The PDK used here is ASAP7 with modified .lib files: the timing, capacitance and power values were changed, while the .lef, .gds and wire RC files are unchanged. All results below are for the modified .lib, and differ from what the original PDK gives.

### config.mk
export PLATFORM = asap7
export DESIGN_NAME = alu_issue_ctrl_flat
export DESIGN_NICKNAME = d
export VERILOG_FILES = /design/src/rtl/alu_issue_ctrl_if.sv /design/src/rtl/alu_issue_ctrl.sv /design/src/flat_wrapper.sv
export SDC_FILE = /design/constraint.sdc
export NUM_CORES = 1
export LEC_CHECK = 0
export ABC_AREA = 1
export BUFFER_PORTS_ARGS = -buffer_cell BUFx2_ASAP7_75t_R
export CORE_MARGIN = 1.5
export CORE_UTILIZATION = 55
export CORNER = WC
export DETAILED_ROUTE_END_ITERATION = 12
export PLACE_DENSITY_LB_ADDON = 0.2
export RECOVER_POWER = 100
export SLEW_MARGIN = 20
export SYNTH_ARGS = -nofsm -noshare
export SYNTH_HDL_FRONTEND = slang
export SYNTH_SLANG_ARGS = --single-unit
export WC_NLDM_LIB_FILES = /design/modified/asap7sc7p5t_AO_RVT_SS_nldm_211120.lib /design/modified/asap7sc7p5t_INVBUF_RVT_SS_nldm_220122.lib /design/modified/asap7sc7p5t_OA_RVT_SS_nldm_211120.lib /design/modified/asap7sc7p5t_SIMPLE_RVT_SS_nldm_211120.lib /design/modified/asap7sc7p5t_SEQ_RVT_SS_nldm_220123.lib
### constraint.sdc
# times in ps, capacitances in fF
create_clock -name clk -period 509 [get_ports clk]
set_clock_uncertainty 5 [all_clocks]
set_input_delay 25.45 -clock clk [delete_from_list [all_inputs] [get_ports clk]]
set_output_delay 25.45 -clock clk [all_outputs]
set_load 10 [all_outputs]
### src/rtl/alu_issue_ctrl_if.sv
// Bundle of the instruction, response and ALU-facing signals of alu_issue_ctrl.
// The master modport is the side that issues instructions and provides the ALU.
interface alu_issue_ctrl_if #(
    parameter int NREG   = 8,
    parameter int DATA_W = 32
);
    localparam int AW = (NREG > 1) ? $clog2(NREG) : 1;

    logic              in_valid;
    logic              in_ready;
    logic [3:0]        in_opcode;
    logic [AW-1:0]     in_rd;
    logic [AW-1:0]     in_rs1;
    logic [AW-1:0]     in_rs2;
    logic              in_imm_sel;
    logic [DATA_W-1:0] in_imm;

    logic [3:0]        alu_opcode;
    logic [DATA_W-1:0] alu_a;
    logic [DATA_W-1:0] alu_b;
    logic [DATA_W-1:0] alu_result;
    logic              alu_flagC;
    logic              alu_flagZ;

    logic              out_valid;
    logic              out_ready;
    logic [AW-1:0]     out_rd;
    logic [DATA_W-1:0] out_data;
    logic              out_flagC;
    logic              out_flagZ;
    logic              out_err;

    modport master (
        output in_valid, in_opcode, in_rd, in_rs1, in_rs2, in_imm_sel, in_imm,
        input  in_ready,
        input  alu_opcode, alu_a, alu_b,
        output alu_result, alu_flagC, alu_flagZ,
        input  out_valid, out_rd, out_data, out_flagC, out_flagZ, out_err,
        output out_ready
    );

    modport slave (
        input  in_valid, in_opcode, in_rd, in_rs1, in_rs2, in_imm_sel, in_imm,
        output in_ready,
        output alu_opcode, alu_a, alu_b,
        input  alu_result, alu_flagC, alu_flagZ,
        output out_valid, out_rd, out_data, out_flagC, out_flagZ, out_err,
        input  out_ready
    );
endinterface

### src/rtl/alu_issue_ctrl.sv
// Single-issue register-machine front end for the combinational alu32bit:
// reads operands from a small register file, runs one ALU cycle, writes back, responds.
module alu_issue_ctrl #(
    parameter int NREG   = 8,
    parameter int DATA_W = 32
) (
    input  logic             clk,
    input  logic             rst,
    alu_issue_ctrl_if.slave  bus
);
    localparam int AW = (NREG > 1) ? $clog2(NREG) : 1;

    typedef enum logic [1:0] {
        S_IDLE = 2'd0,
        S_EXEC = 2'd1,
        S_RESP = 2'd2
    } state_t;

    state_t            r_state;
    state_t            w_next;

    logic [3:0]        r_op;
    logic [AW-1:0]     r_rd;
    logic [DATA_W-1:0] r_a;
    logic [DATA_W-1:0] r_b;
    logic [DATA_W-1:0] r_data;
    logic              r_flag_c;
    logic              r_flag_z;
    logic              r_err;
    logic [DATA_W-1:0] r_rf [NREG];

    logic              w_accept;
    logic              w_illegal;
    logic              w_in_ready;
    logic              w_out_valid;
    logic [DATA_W-1:0] w_rs1_val;
    logic [DATA_W-1:0] w_rs2_val;

    // r0 is masked on read so it reads zero regardless of storage contents
    always_comb begin
        w_rs1_val = '0;
        w_rs2_val = '0;
        if (bus.in_rs1 != '0) w_rs1_val = r_rf[bus.in_rs1];
        if (bus.in_rs2 != '0) w_rs2_val = r_rf[bus.in_rs2];
    end

    assign w_illegal = (bus.in_opcode >= 4'd13);
    assign w_accept  = bus.in_valid && (r_state == S_IDLE);

    always_comb begin
        w_next      = r_state;
        w_in_ready  = 1'b0;
        w_out_valid = 1'b0;
        case (r_state)
            S_IDLE: begin
                w_in_ready = 1'b1;
                if (bus.in_valid) w_next = w_illegal ? S_RESP : S_EXEC;
            end
            S_EXEC: begin
                w_next = S_RESP;
            end
            S_RESP: begin
                w_out_valid = 1'b1;
                if (bus.out_ready) w_next = S_IDLE;
            end
            default: w_next = S_IDLE;
        endcase
    end

    always_ff @(posedge clk) begin
        if (rst) r_state <= S_IDLE;
        else     r_state <= w_next;
    end

    // Operands are only loaded for legal opcodes so the ALU inputs stay quiet on errors
    always_ff @(posedge clk) begin
        if (rst) begin
            r_op <= '0;
            r_rd <= '0;
            r_a  <= '0;
            r_b  <= '0;
        end else if (w_accept) begin
            r_rd <= bus.in_rd;
            if (!w_illegal) begin
                r_op <= bus.in_opcode;
                r_a  <= w_rs1_val;
                r_b  <= bus.in_imm_sel ? bus.in_imm : w_rs2_val;
            end
        end
    end

    always_ff @(posedge clk) begin
        if (rst) begin
            r_data   <= '0;
            r_flag_c <= 1'b0;
            r_flag_z <= 1'b0;
            r_err    <= 1'b0;
        end else if (w_accept) begin
            r_data   <= '0;
            r_flag_c <= 1'b0;
            r_flag_z <= 1'b0;
            r_err    <= w_illegal;
        end else if (r_state == S_EXEC) begin
            r_data   <= bus.alu_result;
            r_flag_c <= bus.alu_flagC;
            r_flag_z <= bus.alu_flagZ;
        end
    end

    always_ff @(posedge clk) begin
        if (rst) begin
            for (int unsigned i = 0; i < NREG; i++) r_rf[i] <= '0;
        end else if ((r_state == S_EXEC) && (r_rd != '0)) begin
            r_rf[r_rd] <= bus.alu_result;
        end
    end

    assign bus.in_ready   = w_in_ready;
    assign bus.out_valid  = w_out_valid;
    assign bus.alu_opcode = r_op;
    assign bus.alu_a      = r_a;
    assign bus.alu_b      = r_b;
    assign bus.out_rd     = r_rd;
    assign bus.out_data   = r_data;
    assign bus.out_flagC  = r_flag_c;
    assign bus.out_flagZ  = r_flag_z;
    assign bus.out_err    = r_err;
endmodule

### src/flat_wrapper.sv
// flat-port wrapper written by rule: the top's interface ports become plain ports
module alu_issue_ctrl_flat 
#(
    parameter int NREG   = 8,
    parameter int DATA_W = 32
)
  (clk, rst, bus_in_valid, bus_in_opcode, bus_in_rd, bus_in_rs1, bus_in_rs2, bus_in_imm_sel, bus_in_imm, bus_in_ready, bus_alu_opcode, bus_alu_a, bus_alu_b, bus_alu_result, bus_alu_flagC, bus_alu_flagZ, bus_out_valid, bus_out_rd, bus_out_data, bus_out_flagC, bus_out_flagZ, bus_out_err, bus_out_ready);
  alu_issue_ctrl_if #(.NREG(NREG), .DATA_W(DATA_W)) bus_i ();
  input  logic clk;
  input  logic rst;
  input wire logic [$bits(bus_i.in_valid)-1:0] bus_in_valid;
  input wire logic [$bits(bus_i.in_opcode)-1:0] bus_in_opcode;
  input wire logic [$bits(bus_i.in_rd)-1:0] bus_in_rd;
  input wire logic [$bits(bus_i.in_rs1)-1:0] bus_in_rs1;
  input wire logic [$bits(bus_i.in_rs2)-1:0] bus_in_rs2;
  input wire logic [$bits(bus_i.in_imm_sel)-1:0] bus_in_imm_sel;
  input wire logic [$bits(bus_i.in_imm)-1:0] bus_in_imm;
  output wire logic [$bits(bus_i.in_ready)-1:0] bus_in_ready;
  output wire logic [$bits(bus_i.alu_opcode)-1:0] bus_alu_opcode;
  output wire logic [$bits(bus_i.alu_a)-1:0] bus_alu_a;
  output wire logic [$bits(bus_i.alu_b)-1:0] bus_alu_b;
  input wire logic [$bits(bus_i.alu_result)-1:0] bus_alu_result;
  input wire logic [$bits(bus_i.alu_flagC)-1:0] bus_alu_flagC;
  input wire logic [$bits(bus_i.alu_flagZ)-1:0] bus_alu_flagZ;
  output wire logic [$bits(bus_i.out_valid)-1:0] bus_out_valid;
  output wire logic [$bits(bus_i.out_rd)-1:0] bus_out_rd;
  output wire logic [$bits(bus_i.out_data)-1:0] bus_out_data;
  output wire logic [$bits(bus_i.out_flagC)-1:0] bus_out_flagC;
  output wire logic [$bits(bus_i.out_flagZ)-1:0] bus_out_flagZ;
  output wire logic [$bits(bus_i.out_err)-1:0] bus_out_err;
  input wire logic [$bits(bus_i.out_ready)-1:0] bus_out_ready;
  assign bus_i.in_valid = bus_in_valid;
  assign bus_i.in_opcode = bus_in_opcode;
  assign bus_i.in_rd = bus_in_rd;
  assign bus_i.in_rs1 = bus_in_rs1;
  assign bus_i.in_rs2 = bus_in_rs2;
  assign bus_i.in_imm_sel = bus_in_imm_sel;
  assign bus_i.in_imm = bus_in_imm;
  assign bus_in_ready = bus_i.in_ready;
  assign bus_alu_opcode = bus_i.alu_opcode;
  assign bus_alu_a = bus_i.alu_a;
  assign bus_alu_b = bus_i.alu_b;
  assign bus_i.alu_result = bus_alu_result;
  assign bus_i.alu_flagC = bus_alu_flagC;
  assign bus_i.alu_flagZ = bus_alu_flagZ;
  assign bus_out_valid = bus_i.out_valid;
  assign bus_out_rd = bus_i.out_rd;
  assign bus_out_data = bus_i.out_data;
  assign bus_out_flagC = bus_i.out_flagC;
  assign bus_out_flagZ = bus_i.out_flagZ;
  assign bus_out_err = bus_i.out_err;
  assign bus_i.out_ready = bus_out_ready;
  alu_issue_ctrl #(.NREG(NREG), .DATA_W(DATA_W)) u_core (.clk(clk), .rst(rst), .bus(bus_i));
endmodule
### asap7_excerpts/config.mk
# From asap7/config.mk (excerpt)
# The design's config.mk overrides what is set with ?=.
export DONT_USE_CELLS          = *x1p*_ASAP7* *xp*_ASAP7*
export DONT_USE_CELLS          += SDF* ICG*
export IO_PLACER_H             ?= M4
export IO_PLACER_V             ?= M5
export MIN_ROUTING_LAYER       ?= M2
export MIN_CLK_ROUTING_LAYER   ?= M4
export MAX_ROUTING_LAYER       ?= M7
### asap7_excerpts/tech.lef
# From asap7/lef/asap7_tech_1x_201209.lef (excerpt)
LAYER M2
  TYPE ROUTING ;
  DIRECTION HORIZONTAL ;
  WIDTH 0.018 ;
  PITCH 0.045 0.036 ;
END M2
LAYER M3
  TYPE ROUTING ;
  DIRECTION VERTICAL ;
  PITCH 0.036 ;
  WIDTH 0.018 ;
END M3
LAYER M4
  TYPE ROUTING ;
  DIRECTION HORIZONTAL ;
  PITCH 0.048 ;
  WIDTH 0.024 ;
END M4
LAYER M5
  TYPE ROUTING ;
  DIRECTION VERTICAL ;
  PITCH 0.048 ;
  WIDTH 0.024 ;
END M5
LAYER M6
  TYPE ROUTING ;
  DIRECTION HORIZONTAL ;
  PITCH 0.064 ;
  WIDTH 0.032 ;
END M6
LAYER M7
  TYPE ROUTING ;
  DIRECTION VERTICAL ;
  PITCH 0.064 ;
  WIDTH 0.032 ;
  TYPE ROUTING ;
  DIRECTION VERTICAL ;
END M7
# From asap7/lef/asap7sc7p5t_28_R_1x_220121a.lef (excerpt)
SITE asap7sc7p5t
  CLASS CORE ;
  SIZE 0.054 BY 0.270 ;
END asap7sc7p5t
### asap7_excerpts/setRC.tcl
# From asap7/setRC.tcl (excerpt)
# kohm/um and fF/um, for estimates until the routed wires are extracted.
set_layer_rc -layer M2 -resistance 4.62311E-02 -capacitance 1.84542E-01
set_layer_rc -layer M3 -resistance 3.63251E-02 -capacitance 1.53955E-01
set_layer_rc -layer M4 -resistance 2.03083E-02 -capacitance 1.89434E-01
set_layer_rc -layer M5 -resistance 1.93005E-02 -capacitance 1.71593E-01
set_layer_rc -layer M6 -resistance 1.18619E-02 -capacitance 1.76146E-01
set_layer_rc -layer M7 -resistance 1.25311E-02 -capacitance 1.47030E-01
set_wire_rc -signal -resistance 3.23151E-02 -capacitance 1.73323E-01
set_wire_rc -clock -resistance 5.13971E-02 -capacitance 1.44549E-01
### asap7_excerpts/modified/cells.lib
/* Modified .lib (not the original ASAP7 values) */
/* Excerpt of the modified library that the flow read. It holds, for a selection of cell families,
   the type with the most instances after synthesis. It also covers part of the worst setup path
   after layout. Some of that path's arcs have their delay table, with only the index points near
   the path's slews and loads. Where several tables fit an arc's edges, the slowest sets its delay;
   tables that set no delay on this path are left out. Further tables are examples, with their first
   few index points only. Units and nominal conditions, the same in each file, are given once.
   Everything else is left out. */
/* /design/modified/asap7sc7p5t_AO_RVT_SS_nldm_211120.lib (modified) */
library (asap7sc7p5t_AO_RVT_SS_nldm_211120) {
  delay_model : table_lookup;
  capacitive_load_unit (1,ff);
  leakage_power_unit : "1pW";
  time_unit : "1ps";
  voltage_unit : "1V";
  nom_voltage : 0.63;
  lu_table_template (delay_template_7x7_x1) {
    variable_1 : input_net_transition;
    variable_2 : total_output_net_capacitance;
  }
  cell (AOI21x1_ASAP7_75t_R) {
    area : 0.11664;
    leakage_power () {
      value : 1175.7;
    }
    pin (Y) {
      direction : output;
      function : "(!A1 * !B) + (!A2 * !B)";
      max_capacitance : 23.04;
      timing () {
        related_pin : "A1";
        timing_sense : negative_unate;
        timing_type : combinational;
        cell_rise (delay_template_7x7_x1) {
          index_1 ("5, 10, 20");
          index_2 ("0.36, 0.72");
          values ( \
            "11.6832, 14.0676", \
            "12.8364, 15.2382", \
            "15.0189, 17.538" \
          );
        }
      }
    }
    pin (A1) {
      direction : input;
      capacitance : 0.854443;
      rise_capacitance : 0.847272;
      fall_capacitance : 0.854443;
    }
    pin (A2) {
      direction : input;
      capacitance : 0.734842;
      rise_capacitance : 0.734842;
      fall_capacitance : 0.732975;
    }
    pin (B) {
      direction : input;
      capacitance : 0.88507;
      rise_capacitance : 0.88507;
      fall_capacitance : 0.883319;
    }
  }
}
/* /design/modified/asap7sc7p5t_INVBUF_RVT_SS_nldm_220122.lib (modified) */
library (asap7sc7p5t_INVBUF_RVT_SS_nldm_211120) {
  lu_table_template (delay_template_7x7_x1) {
    variable_1 : input_net_transition;
    variable_2 : total_output_net_capacitance;
  }
  cell (BUFx2_ASAP7_75t_R) {
    area : 0.0729;
    leakage_power () {
      value : 2206.5;
    }
    pin (Y) {
      direction : output;
      function : "A";
      max_capacitance : 92.16;
    }
    pin (A) {
      direction : input;
      capacitance : 0.41533;
      rise_capacitance : 0.41533;
      fall_capacitance : 0.415227;
    }
  }
  cell (BUFx3_ASAP7_75t_R) {
    area : 0.08748;
    pin (Y) {
      direction : output;
      function : "A";
      max_capacitance : 92.16;
      timing () {
        related_pin : "A";
        timing_sense : positive_unate;
        timing_type : combinational;
        cell_fall (delay_template_7x7_x1) {
          index_1 ("20, 40, 80");
          index_2 ("1.44, 2.88, 5.76, 11.52");
          values ( \
            "42.121, 46.8668, 54.7826, 68.7835", \
            "51.8549, 56.5646, 64.5102, 78.5054", \
            "66.6875, 71.8488, 80.1423, 94.4502" \
          );
        }
      }
    }
    pin (A) {
      direction : input;
      capacitance : 0.48192;
      rise_capacitance : 0.481878;
      fall_capacitance : 0.48192;
    }
  }
  cell (INVx1_ASAP7_75t_R) {
    area : 0.04374;
    leakage_power () {
      value : 820.303;
    }
    pin (Y) {
      direction : output;
      function : "!A";
      max_capacitance : 46.08;
      timing () {
        related_pin : "A";
        timing_sense : negative_unate;
        timing_type : combinational;
        cell_rise (delay_template_7x7_x1) {
          index_1 ("5, 10, 20");
          index_2 ("0.72, 1.44");
          values ( \
            "14.5066, 21.35", \
            "17.09, 23.9806", \
            "22.2066, 29.242" \
          );
        }
      }
    }
    pin (A) {
      direction : input;
      capacitance : 0.555615;
      rise_capacitance : 0.555615;
      fall_capacitance : 0.554988;
    }
  }
}
/* /design/modified/asap7sc7p5t_OA_RVT_SS_nldm_211120.lib (modified) */
library (asap7sc7p5t_OA_RVT_SS_nldm_211120) {
  lu_table_template (delay_template_7x7_x1) {
    variable_1 : input_net_transition;
    variable_2 : total_output_net_capacitance;
  }
  power_lut_template (power_template_7x7_x1) {
    variable_1 : input_transition_time;
    variable_2 : total_output_net_capacitance;
  }
  cell (OAI21x1_ASAP7_75t_R) {
    area : 0.11664;
    leakage_power () {
      value : 1813.75;
    }
    pin (Y) {
      direction : output;
      function : "(!A1 * !A2) + (!B)";
      max_capacitance : 46.08;
      internal_power () {
        related_pin : "B";
        when : "(!A1 * A2)";
        rise_power (power_template_7x7_x1) {
          index_1 ("5, 10");
          index_2 ("0.72, 1.44, 2.88");
          values ( \
            "0.1666, 0.168685, 0.170514", \
            "0.163639, 0.165719, 0.168668" \
          );
        }
      }
    }
    pin (A1) {
      direction : input;
      capacitance : 1.03852;
      rise_capacitance : 1.03852;
      fall_capacitance : 1.02866;
    }
    pin (A2) {
      direction : input;
      capacitance : 0.883111;
      rise_capacitance : 0.883111;
      fall_capacitance : 0.881224;
    }
    pin (B) {
      direction : input;
      capacitance : 1.17924;
      rise_capacitance : 1.17831;
      fall_capacitance : 1.17924;
    }
  }
  cell (OAI22x1_ASAP7_75t_R) {
    area : 0.1458;
    pin (Y) {
      direction : output;
      function : "(!A1 * !A2) + (!B1 * !B2)";
      max_capacitance : 46.08;
      timing () {
        related_pin : "A2";
        timing_sense : negative_unate;
        timing_type : combinational;
        when : "(!A1 * B1 * !B2)";
        cell_rise (delay_template_7x7_x1) {
          index_1 ("40, 80, 160");
          index_2 ("0.72, 1.44, 2.88");
          values ( \
            "23.2347, 28.64, 37.6477", \
            "29.661, 36.7404, 48.2824", \
            "38.2501, 47.2223, 62.6019" \
          );
        }
      }
    }
    pin (A1) {
      direction : input;
      capacitance : 0.996237;
      rise_capacitance : 0.988283;
      fall_capacitance : 0.996237;
    }
    pin (A2) {
      direction : input;
      capacitance : 1.13604;
      rise_capacitance : 1.13604;
      fall_capacitance : 1.13401;
    }
    pin (B1) {
      direction : input;
      capacitance : 0.909176;
      rise_capacitance : 0.909176;
      fall_capacitance : 0.906643;
    }
    pin (B2) {
      direction : input;
      capacitance : 1.04885;
      rise_capacitance : 1.04885;
      fall_capacitance : 1.0377;
    }
  }
}
/* /design/modified/asap7sc7p5t_SIMPLE_RVT_SS_nldm_211120.lib (modified) */
library (asap7sc7p5t_SIMPLE_RVT_SS_nldm_211120) {
  lu_table_template (delay_template_7x7_x1) {
    variable_1 : input_net_transition;
    variable_2 : total_output_net_capacitance;
  }
  power_lut_template (power_template_7x7_x1) {
    variable_1 : input_transition_time;
    variable_2 : total_output_net_capacitance;
  }
  cell (AND2x4_ASAP7_75t_R) {
    area : 0.1458;
    pin (Y) {
      direction : output;
      function : "(A * B)";
      max_capacitance : 184.32;
      timing () {
        related_pin : "A";
        timing_sense : positive_unate;
        timing_type : combinational;
        cell_rise (delay_template_7x7_x1) {
          index_1 ("40, 80");
          index_2 ("2.88, 5.76, 11.52");
          values ( \
            "53.2353, 61.4895, 76.0149", \
            "63.9566, 72.476, 87.3365" \
          );
        }
      }
    }
    pin (A) {
      direction : input;
      capacitance : 0.943285;
      rise_capacitance : 0.943285;
      fall_capacitance : 0.923933;
    }
    pin (B) {
      direction : input;
      capacitance : 0.905724;
      rise_capacitance : 0.905191;
      fall_capacitance : 0.905724;
    }
  }
  cell (AND3x1_ASAP7_75t_R) {
    area : 0.08748;
    leakage_power () {
      value : 1598.27;
    }
    pin (Y) {
      direction : output;
      function : "(A * B * C)";
      max_capacitance : 46.08;
    }
    pin (A) {
      direction : input;
      capacitance : 0.543181;
      rise_capacitance : 0.541576;
      fall_capacitance : 0.543181;
    }
    pin (B) {
      direction : input;
      capacitance : 0.506022;
      rise_capacitance : 0.506022;
      fall_capacitance : 0.496964;
    }
    pin (C) {
      direction : input;
      capacitance : 0.50524;
      rise_capacitance : 0.50524;
      fall_capacitance : 0.494432;
    }
  }
  cell (NAND2x1_ASAP7_75t_R) {
    area : 0.08748;
    leakage_power () {
      value : 1346.27;
    }
    pin (Y) {
      direction : output;
      function : "(!A) + (!B)";
      max_capacitance : 46.08;
    }
    pin (A) {
      direction : input;
      capacitance : 1.01739;
      rise_capacitance : 1.01739;
      fall_capacitance : 0.981662;
    }
    pin (B) {
      direction : input;
      capacitance : 1.01689;
      rise_capacitance : 1.01679;
      fall_capacitance : 1.01689;
    }
  }
  cell (NAND2x2_ASAP7_75t_R) {
    area : 0.1458;
    pin (Y) {
      direction : output;
      function : "(!A) + (!B)";
      max_capacitance : 92.16;
      timing () {
        related_pin : "B";
        timing_sense : negative_unate;
        timing_type : combinational;
        cell_fall (delay_template_7x7_x1) {
          index_1 ("20, 40");
          index_2 ("2.88, 5.76, 11.52, 23.04");
          values ( \
            "27.473, 37.5252, 57.3373, 97.1276", \
            "35.8927, 48.2673, 68.4986, 107.837" \
          );
        }
      }
    }
    pin (A) {
      direction : input;
      capacitance : 1.97034;
      rise_capacitance : 1.97034;
      fall_capacitance : 1.90336;
    }
    pin (B) {
      direction : input;
      capacitance : 2.10204;
      rise_capacitance : 2.10204;
      fall_capacitance : 2.0995;
    }
  }
  cell (NOR2x1_ASAP7_75t_R) {
    area : 0.08748;
    leakage_power () {
      value : 865.619;
    }
    pin (Y) {
      direction : output;
      function : "(!A * !B)";
      max_capacitance : 46.08;
      internal_power () {
        related_pin : "B";
        rise_power (power_template_7x7_x1) {
          index_1 ("5, 10");
          index_2 ("0.72, 1.44");
          values ( \
            "0.175482, 0.178036", \
            "0.170777, 0.17384" \
          );
        }
      }
    }
    pin (A) {
      direction : input;
      capacitance : 0.949607;
      rise_capacitance : 0.922223;
      fall_capacitance : 0.949607;
    }
    pin (B) {
      direction : input;
      capacitance : 0.965211;
      rise_capacitance : 0.965211;
      fall_capacitance : 0.96347;
    }
  }
  cell (NOR2x2_ASAP7_75t_R) {
    area : 0.1458;
    pin (Y) {
      direction : output;
      function : "(!A * !B)";
      max_capacitance : 92.16;
      timing () {
        related_pin : "A";
        timing_sense : negative_unate;
        timing_type : combinational;
        cell_rise (delay_template_7x7_x1) {
          index_1 ("5, 10, 20, 40");
          index_2 ("2.88, 5.76");
          values ( \
            "19.04, 28.5432", \
            "20.7273, 30.266", \
            "23.6151, 33.19", \
            "28.35, 38.5229" \
          );
        }
      }
    }
    pin (A) {
      direction : input;
      capacitance : 1.82823;
      rise_capacitance : 1.77613;
      fall_capacitance : 1.82823;
    }
    pin (B) {
      direction : input;
      capacitance : 1.94649;
      rise_capacitance : 1.94649;
      fall_capacitance : 1.94395;
    }
  }
}
/* /design/modified/asap7sc7p5t_SEQ_RVT_SS_nldm_220123.lib (modified) */
library (asap7sc7p5t_SEQ_RVT_SS_nldm_220123) {
  lu_table_template (delay_template_7x7) {
    variable_1 : input_net_transition;
    variable_2 : total_output_net_capacitance;
  }
  power_lut_template (passive_power_template_7x1) {
    variable_1 : input_transition_time;
  }
  cell (DFFHQNx1_ASAP7_75t_R) {
    area : 0.2916;
    leakage_power () {
      value : 3903.82;
    }
    pin (QN) {
      direction : output;
      function : "IQN";
      max_capacitance : 46.08;
      timing () {
        related_pin : "CLK";
        timing_sense : non_unate;
        timing_type : rising_edge;
        cell_fall (delay_template_7x7) {
          index_1 ("10, 20, 40");
          index_2 ("0.72, 1.44");
          values ( \
            "100.474, 112.265", \
            "105.612, 117.404", \
            "115.313, 127.099" \
          );
        }
      }
    }
    pin (CLK) {
      direction : input;
      capacitance : 0.348378;
      rise_capacitance : 0.348322;
      fall_capacitance : 0.348378;
      internal_power () {
        when : "(!D * !QN)";
        fall_power (passive_power_template_7x1) {
          index_1 ("5, 10");
          values ( \
            "0.379094, 0.377327" \
          );
        }
      }
    }
    pin (D) {
      direction : input;
      capacitance : 0.409286;
      rise_capacitance : 0.409286;
      fall_capacitance : 0.404552;
    }
    ff (IQN,IQNN) {
      clocked_on : "CLK";
      next_state : "!D";
    }
  }
}
Results with the modified .lib:
# The excerpt's cells in the synthesized netlist
# synth_cell_usage
cell_type	count	total_area_um2
NOR2x1	514	44.965
OAI21x1	393	45.840
DFFHQNx1	332	96.811
INVx1	332	14.522
AOI21x1	179	20.879
OAI22x1	131	19.100
BUFx2	104	7.582
BUFx3	67	5.861
NAND2x1	44	3.849
AND3x1	34	2.974
NAND2x2	2	0.292
NOR2x2	2	0.292
types not in the excerpt (14)	194	22.876
total	2328	285.841

# Slew, load and delay along the final worst setup path
# Extracted parasitics: loads include the wires, and delays are computed at the effective capacitance, not at the whole load.
# layout_path_start
path_type	register -> register
launch_clock_arrival_ps	185.6
# layout_path_arcs
cell_type	pins	edges	input_wire_delay_ps	input_slew_ps	output_load_fF	arc_delay_ps
DFFHQNx1	CLK -> QN	rise -> fall	0.0	28.5	1.36	120.1
BUFx3	A -> Y	fall -> fall	0.0	54.9	3.36	63.5
BUFx6f	A -> Y	fall -> fall	0.2	28.4	1.96	42.8
NOR2x2	A -> Y	fall -> rise	0.2	15.2	4.65	27.8
AND2x4	A -> Y	rise -> rise	0.8	45.0	2.84	54.4
NAND2x2	B -> Y	rise -> fall	0.4	27.1	8.03	48.7
BUFx12f	A -> Y	fall -> fall	0.4	74.0	20.18	71.3
OAI22x1	A2 -> Y	fall -> rise	6.7	47.1	0.58	23.3
# layout_path_end
t_arrival_ps	646.0
t_required_ps	642.3
slack_ps	-3.7

Results with the modified .lib:
==> summary.txt <==
Status
  • Status: finished with violations
  • Failing checks: setup timing

Final layout
  • # diodes: 0
  • Most frequent cells in the layout: 509 x NOR2x1, 451 x BUFx2, 393 x OAI21x1
  • Fillers: about 2.5k
  • Area Growth Syn to Fin: 17.9%
  • Reg area: 96.8 um^2
  • Area of the multi-input gates: between 150 and 200 um^2
  • Final non-filler cell total: roughly 2.9k
  • Utilization after layout: between 60% and 70%
  • Fin area: between 300 and 400 um^2
  • Nets: roughly 2.8k
  • Share of cells above drive strength 1: 25.5%
  • Most common cell after layout, fill and taps aside: NOR2x1

Detailed routing
  • WL per Instance: 2.66 um
  • M4 wire length: approximately 1200 um
  • Remaining DRCs: 0
  • Vias post-DR: between 20k and 25k
  • Iteration-0 DRC count of the detailed router: 323
  • Vias/cell: ~7.6
  • First drt pass iteration count: 4
  • ANT nets after route: 0
  • M3 WL: 3700 um
  • DRT Wirelength: 7810 um
  • Wl on M2: approximately 2800 um

Timing
  • RSZ-0062 raised after global routing: true
  • Crit share post-route: 101%
  • # setup viols final: 25
  • Slew HR: approximately 27%
  • Hold Violations, Final: 0
  • Min Tclk post-route: 513 ps
  • Final worst-path setup slack: -3.70 ps
  • Post-Route Setup TNS: -33.7 ps
  • Final Max Slew Viols: 0
  • Worst Tran Pin Value: around 230 ps
  • Timing-limited maximum frequency: approximately 2.0 GHz

Critical path
  • Crit end category: register
  • CP delay by family, top: buffers and inverters
  • CP Max Fanout: 12
  • Buf/Inv on CP: 3
  • WP data required: 642 ps
  • Critical path, cell by cell: BUFx3, BUFx6f, NOR2x2, AND2x4, NAND2x2, BUFx12f, OAI22x1
  • Slowest CP cell: DFFHQNx1
  • Startpoint types: register
  • CP max stage delay: approximately 120 ps
  • Reg-to-reg startpoint: u_core.bus.out_rd[1]
  • Worst path arrival time: 646 ps
  • CP Class: reg2reg
  • Setup crit start: u_core.bus.out_rd[1]

Synth
  • Register bit total from synthesis: about 330
  • Synth warnings: 1
  • Mapped Cells: about 2.3k
  • Post-synthesis sequential area ratio: 33.9%
  • Post-synth top area share: 33.9%
  • Asr flop ratio synth: 0%
  • Synth unique cells: 26
  • Synthesized net count: about 2.4k
  • Ys flop type: DFFHQNx1
  • Post-Synthesis Cell Area: ~290 um^2
  • Avg Synthesized Cell Area: about 0.12 um^2
  • Top post-synthesis cells by area: DFFHQNx1 34%, OAI21x1 16%, NOR2x1 16%
  • Yosys top cell by area: DFFHQNx1

Placement
  • Post-DP HPWL: about 4900 um
  • Dpl cells: about 2.6k
  • Placer Congestion: ~0.58
  • IO buf count: approximately 190
  • Cell Area, Placed: slightly above 300 um^2

Min path
  • Worst hold path class: in2reg
  • Hold_sp: bus_in_rs1[2]

Power and ir drop
  • Power Total: between 1 and 1.5 mW
  • Maximum VDD drop: slightly below 2000 uV
  • Power per cell area: approximately 3400 nW/um^2
  • Leak pwr: roughly 4600 nW

CTS
  • Clock slew at reported path FFs: roughly 28 ps
  • H-tree levels: 1
  • CTS root buf: BUFx8
  • TritonCTS clock tree: built
  • Worst-Skew Late Latency: between 150 and 200 ps
  • CTS buffer count: 21
  • # clock sinks: between 300 and 400
  • CTS max path bufs: 3

GRT
  • GRT Util Overall: between 10% and 20%
  • Largest net degree at the start of global routing: approximately 70
  • Vias in the first global route: 20.4k
  • Remaining Overflow, GRT: 0
  • First-pass GRT wire length: 11700 um

Floorplanning
  • Die Height: between 20 and 30 um
  • Die area: approximately 670 um^2
  • I/O pins: 192
  • Die W: about 26 um
  • Initial Util: between 50% and 60%
  • Core ar.: 509 um^2
  • Cell Rows: 83

Run
  • Max Cap Violations: 0
-- kinds of logic after synthesis --
kind of cell | count (synthesis) | share of synthesized area (%)
flops | 332 | 33.9
buf+inv | 527 | 10.7
simple gates | 650 | 20.9
compound gates | 819 | 34.6
-- per-stage QoR --
| step | hold WS (ps) | worst slack [ps] |
|---|---|---|
| after floorplan | 24.2 | -22.0 |
| after global placement | 63.9 | 16.1 |
| after detailed placement | 64.3 | 11.2 |
| after CTS | 2.65 | -7.61 |
| after global routing | 6.22 | -16.8 |
| final | 9.58 | -3.70 |
-- worst min-delay path: cells and delay by family --
family / cells / cell delay (ps)
compound gates: 3 / 61
buf+inv: 3 / 142
-- final cells by class --
type / count / share of cell area (%)
Tap cell: 166 / 1.44
Sequential cell: 332 / 28.7
Multi-Input combinational cell: 1469 / 47.2
Clock inverter: 8 / 0.229
Clock buffer: 27 / 2.12
Timing Repair Buffer: 591 / 15.6
Inverter: 340 / 4.60
-- state kept, by name (all words and copies together) (netlist names) --
register	cells
u_core.bus.alu_a	32
u_core.bus.out_err	1
u_core.bus.out_rd	3
u_core.bus.out_flagZ	1
u_core.r_rf	224
u_core.bus.alu_opcode	4
u_core.bus.alu_b	32
u_core.bus.out_data	32
u_core.bus.out_flagC	1
u_core.r_state	2
-- cells in the mapped netlist, types with 4 or more instances --
cell	instances
AO21x1	73
BUFx2	104
AND2x2	20
OA21x2	16
AND3x1	34
DFFHQNx1	332
INVx2	7
OAI22x1	131
AOI21x1	179
BUFx4f	6
AO31x2	4
NOR2x1	514
OAI21x1	393
NAND2x1	44
NOR3x1	33
BUFx3	67
AOI211x1	23
INVx1	332
-- repair_timing --
action | in CTS | in global routing
gates cloned | 0 | 4
hold buffers | 288 | 1
pin swaps | 0 | 4
gates resized for setup | 17 | 59
hold endpoints to repair | 332 | 1
endpoints found under the setup margin | 8 | 176
setup buffers | 4 | 9
-- report_power, final --
part | leakage (nW) | internal, mW | total (mW) | switching, mW
clock | 187 | 0.183 | 0.368 | 0.185
sequential | 1040 | 0.524 | 0.535 | 0.00907
combinational | 3350 | 0.0687 | 0.245 | 0.173
-- path summary, 6_finish.rpt --
check	end	slack [ps]	cells after the start
hold reg to reg	u_core.bus.alu_a[0]	97	1
setup reg to reg	u_core.r_rf[2][9]	-4	7
setup / recovery	u_core.r_rf[2][9]	-4	7
hold / removal	u_core.bus.alu_a[30]	10	6
-- metal layers --
| layer | up-vias | GRT usage, % | share of wire (%) |
|---|---|---|---|
| M5 | 0 | 1.56 | 1.6 |
| M1 | 8366 | - | - |
| M7 | - | 0 | 0 |
| M4 | 132 | 3.98 | 15 |
| M2 | 12200 | 33.6 | 36 |
| M3 | 1633 | 27.5 | 47 |
| M6 | 0 | 0 | 0 |
Note: power is estimated with default switching activity, not from simulation.
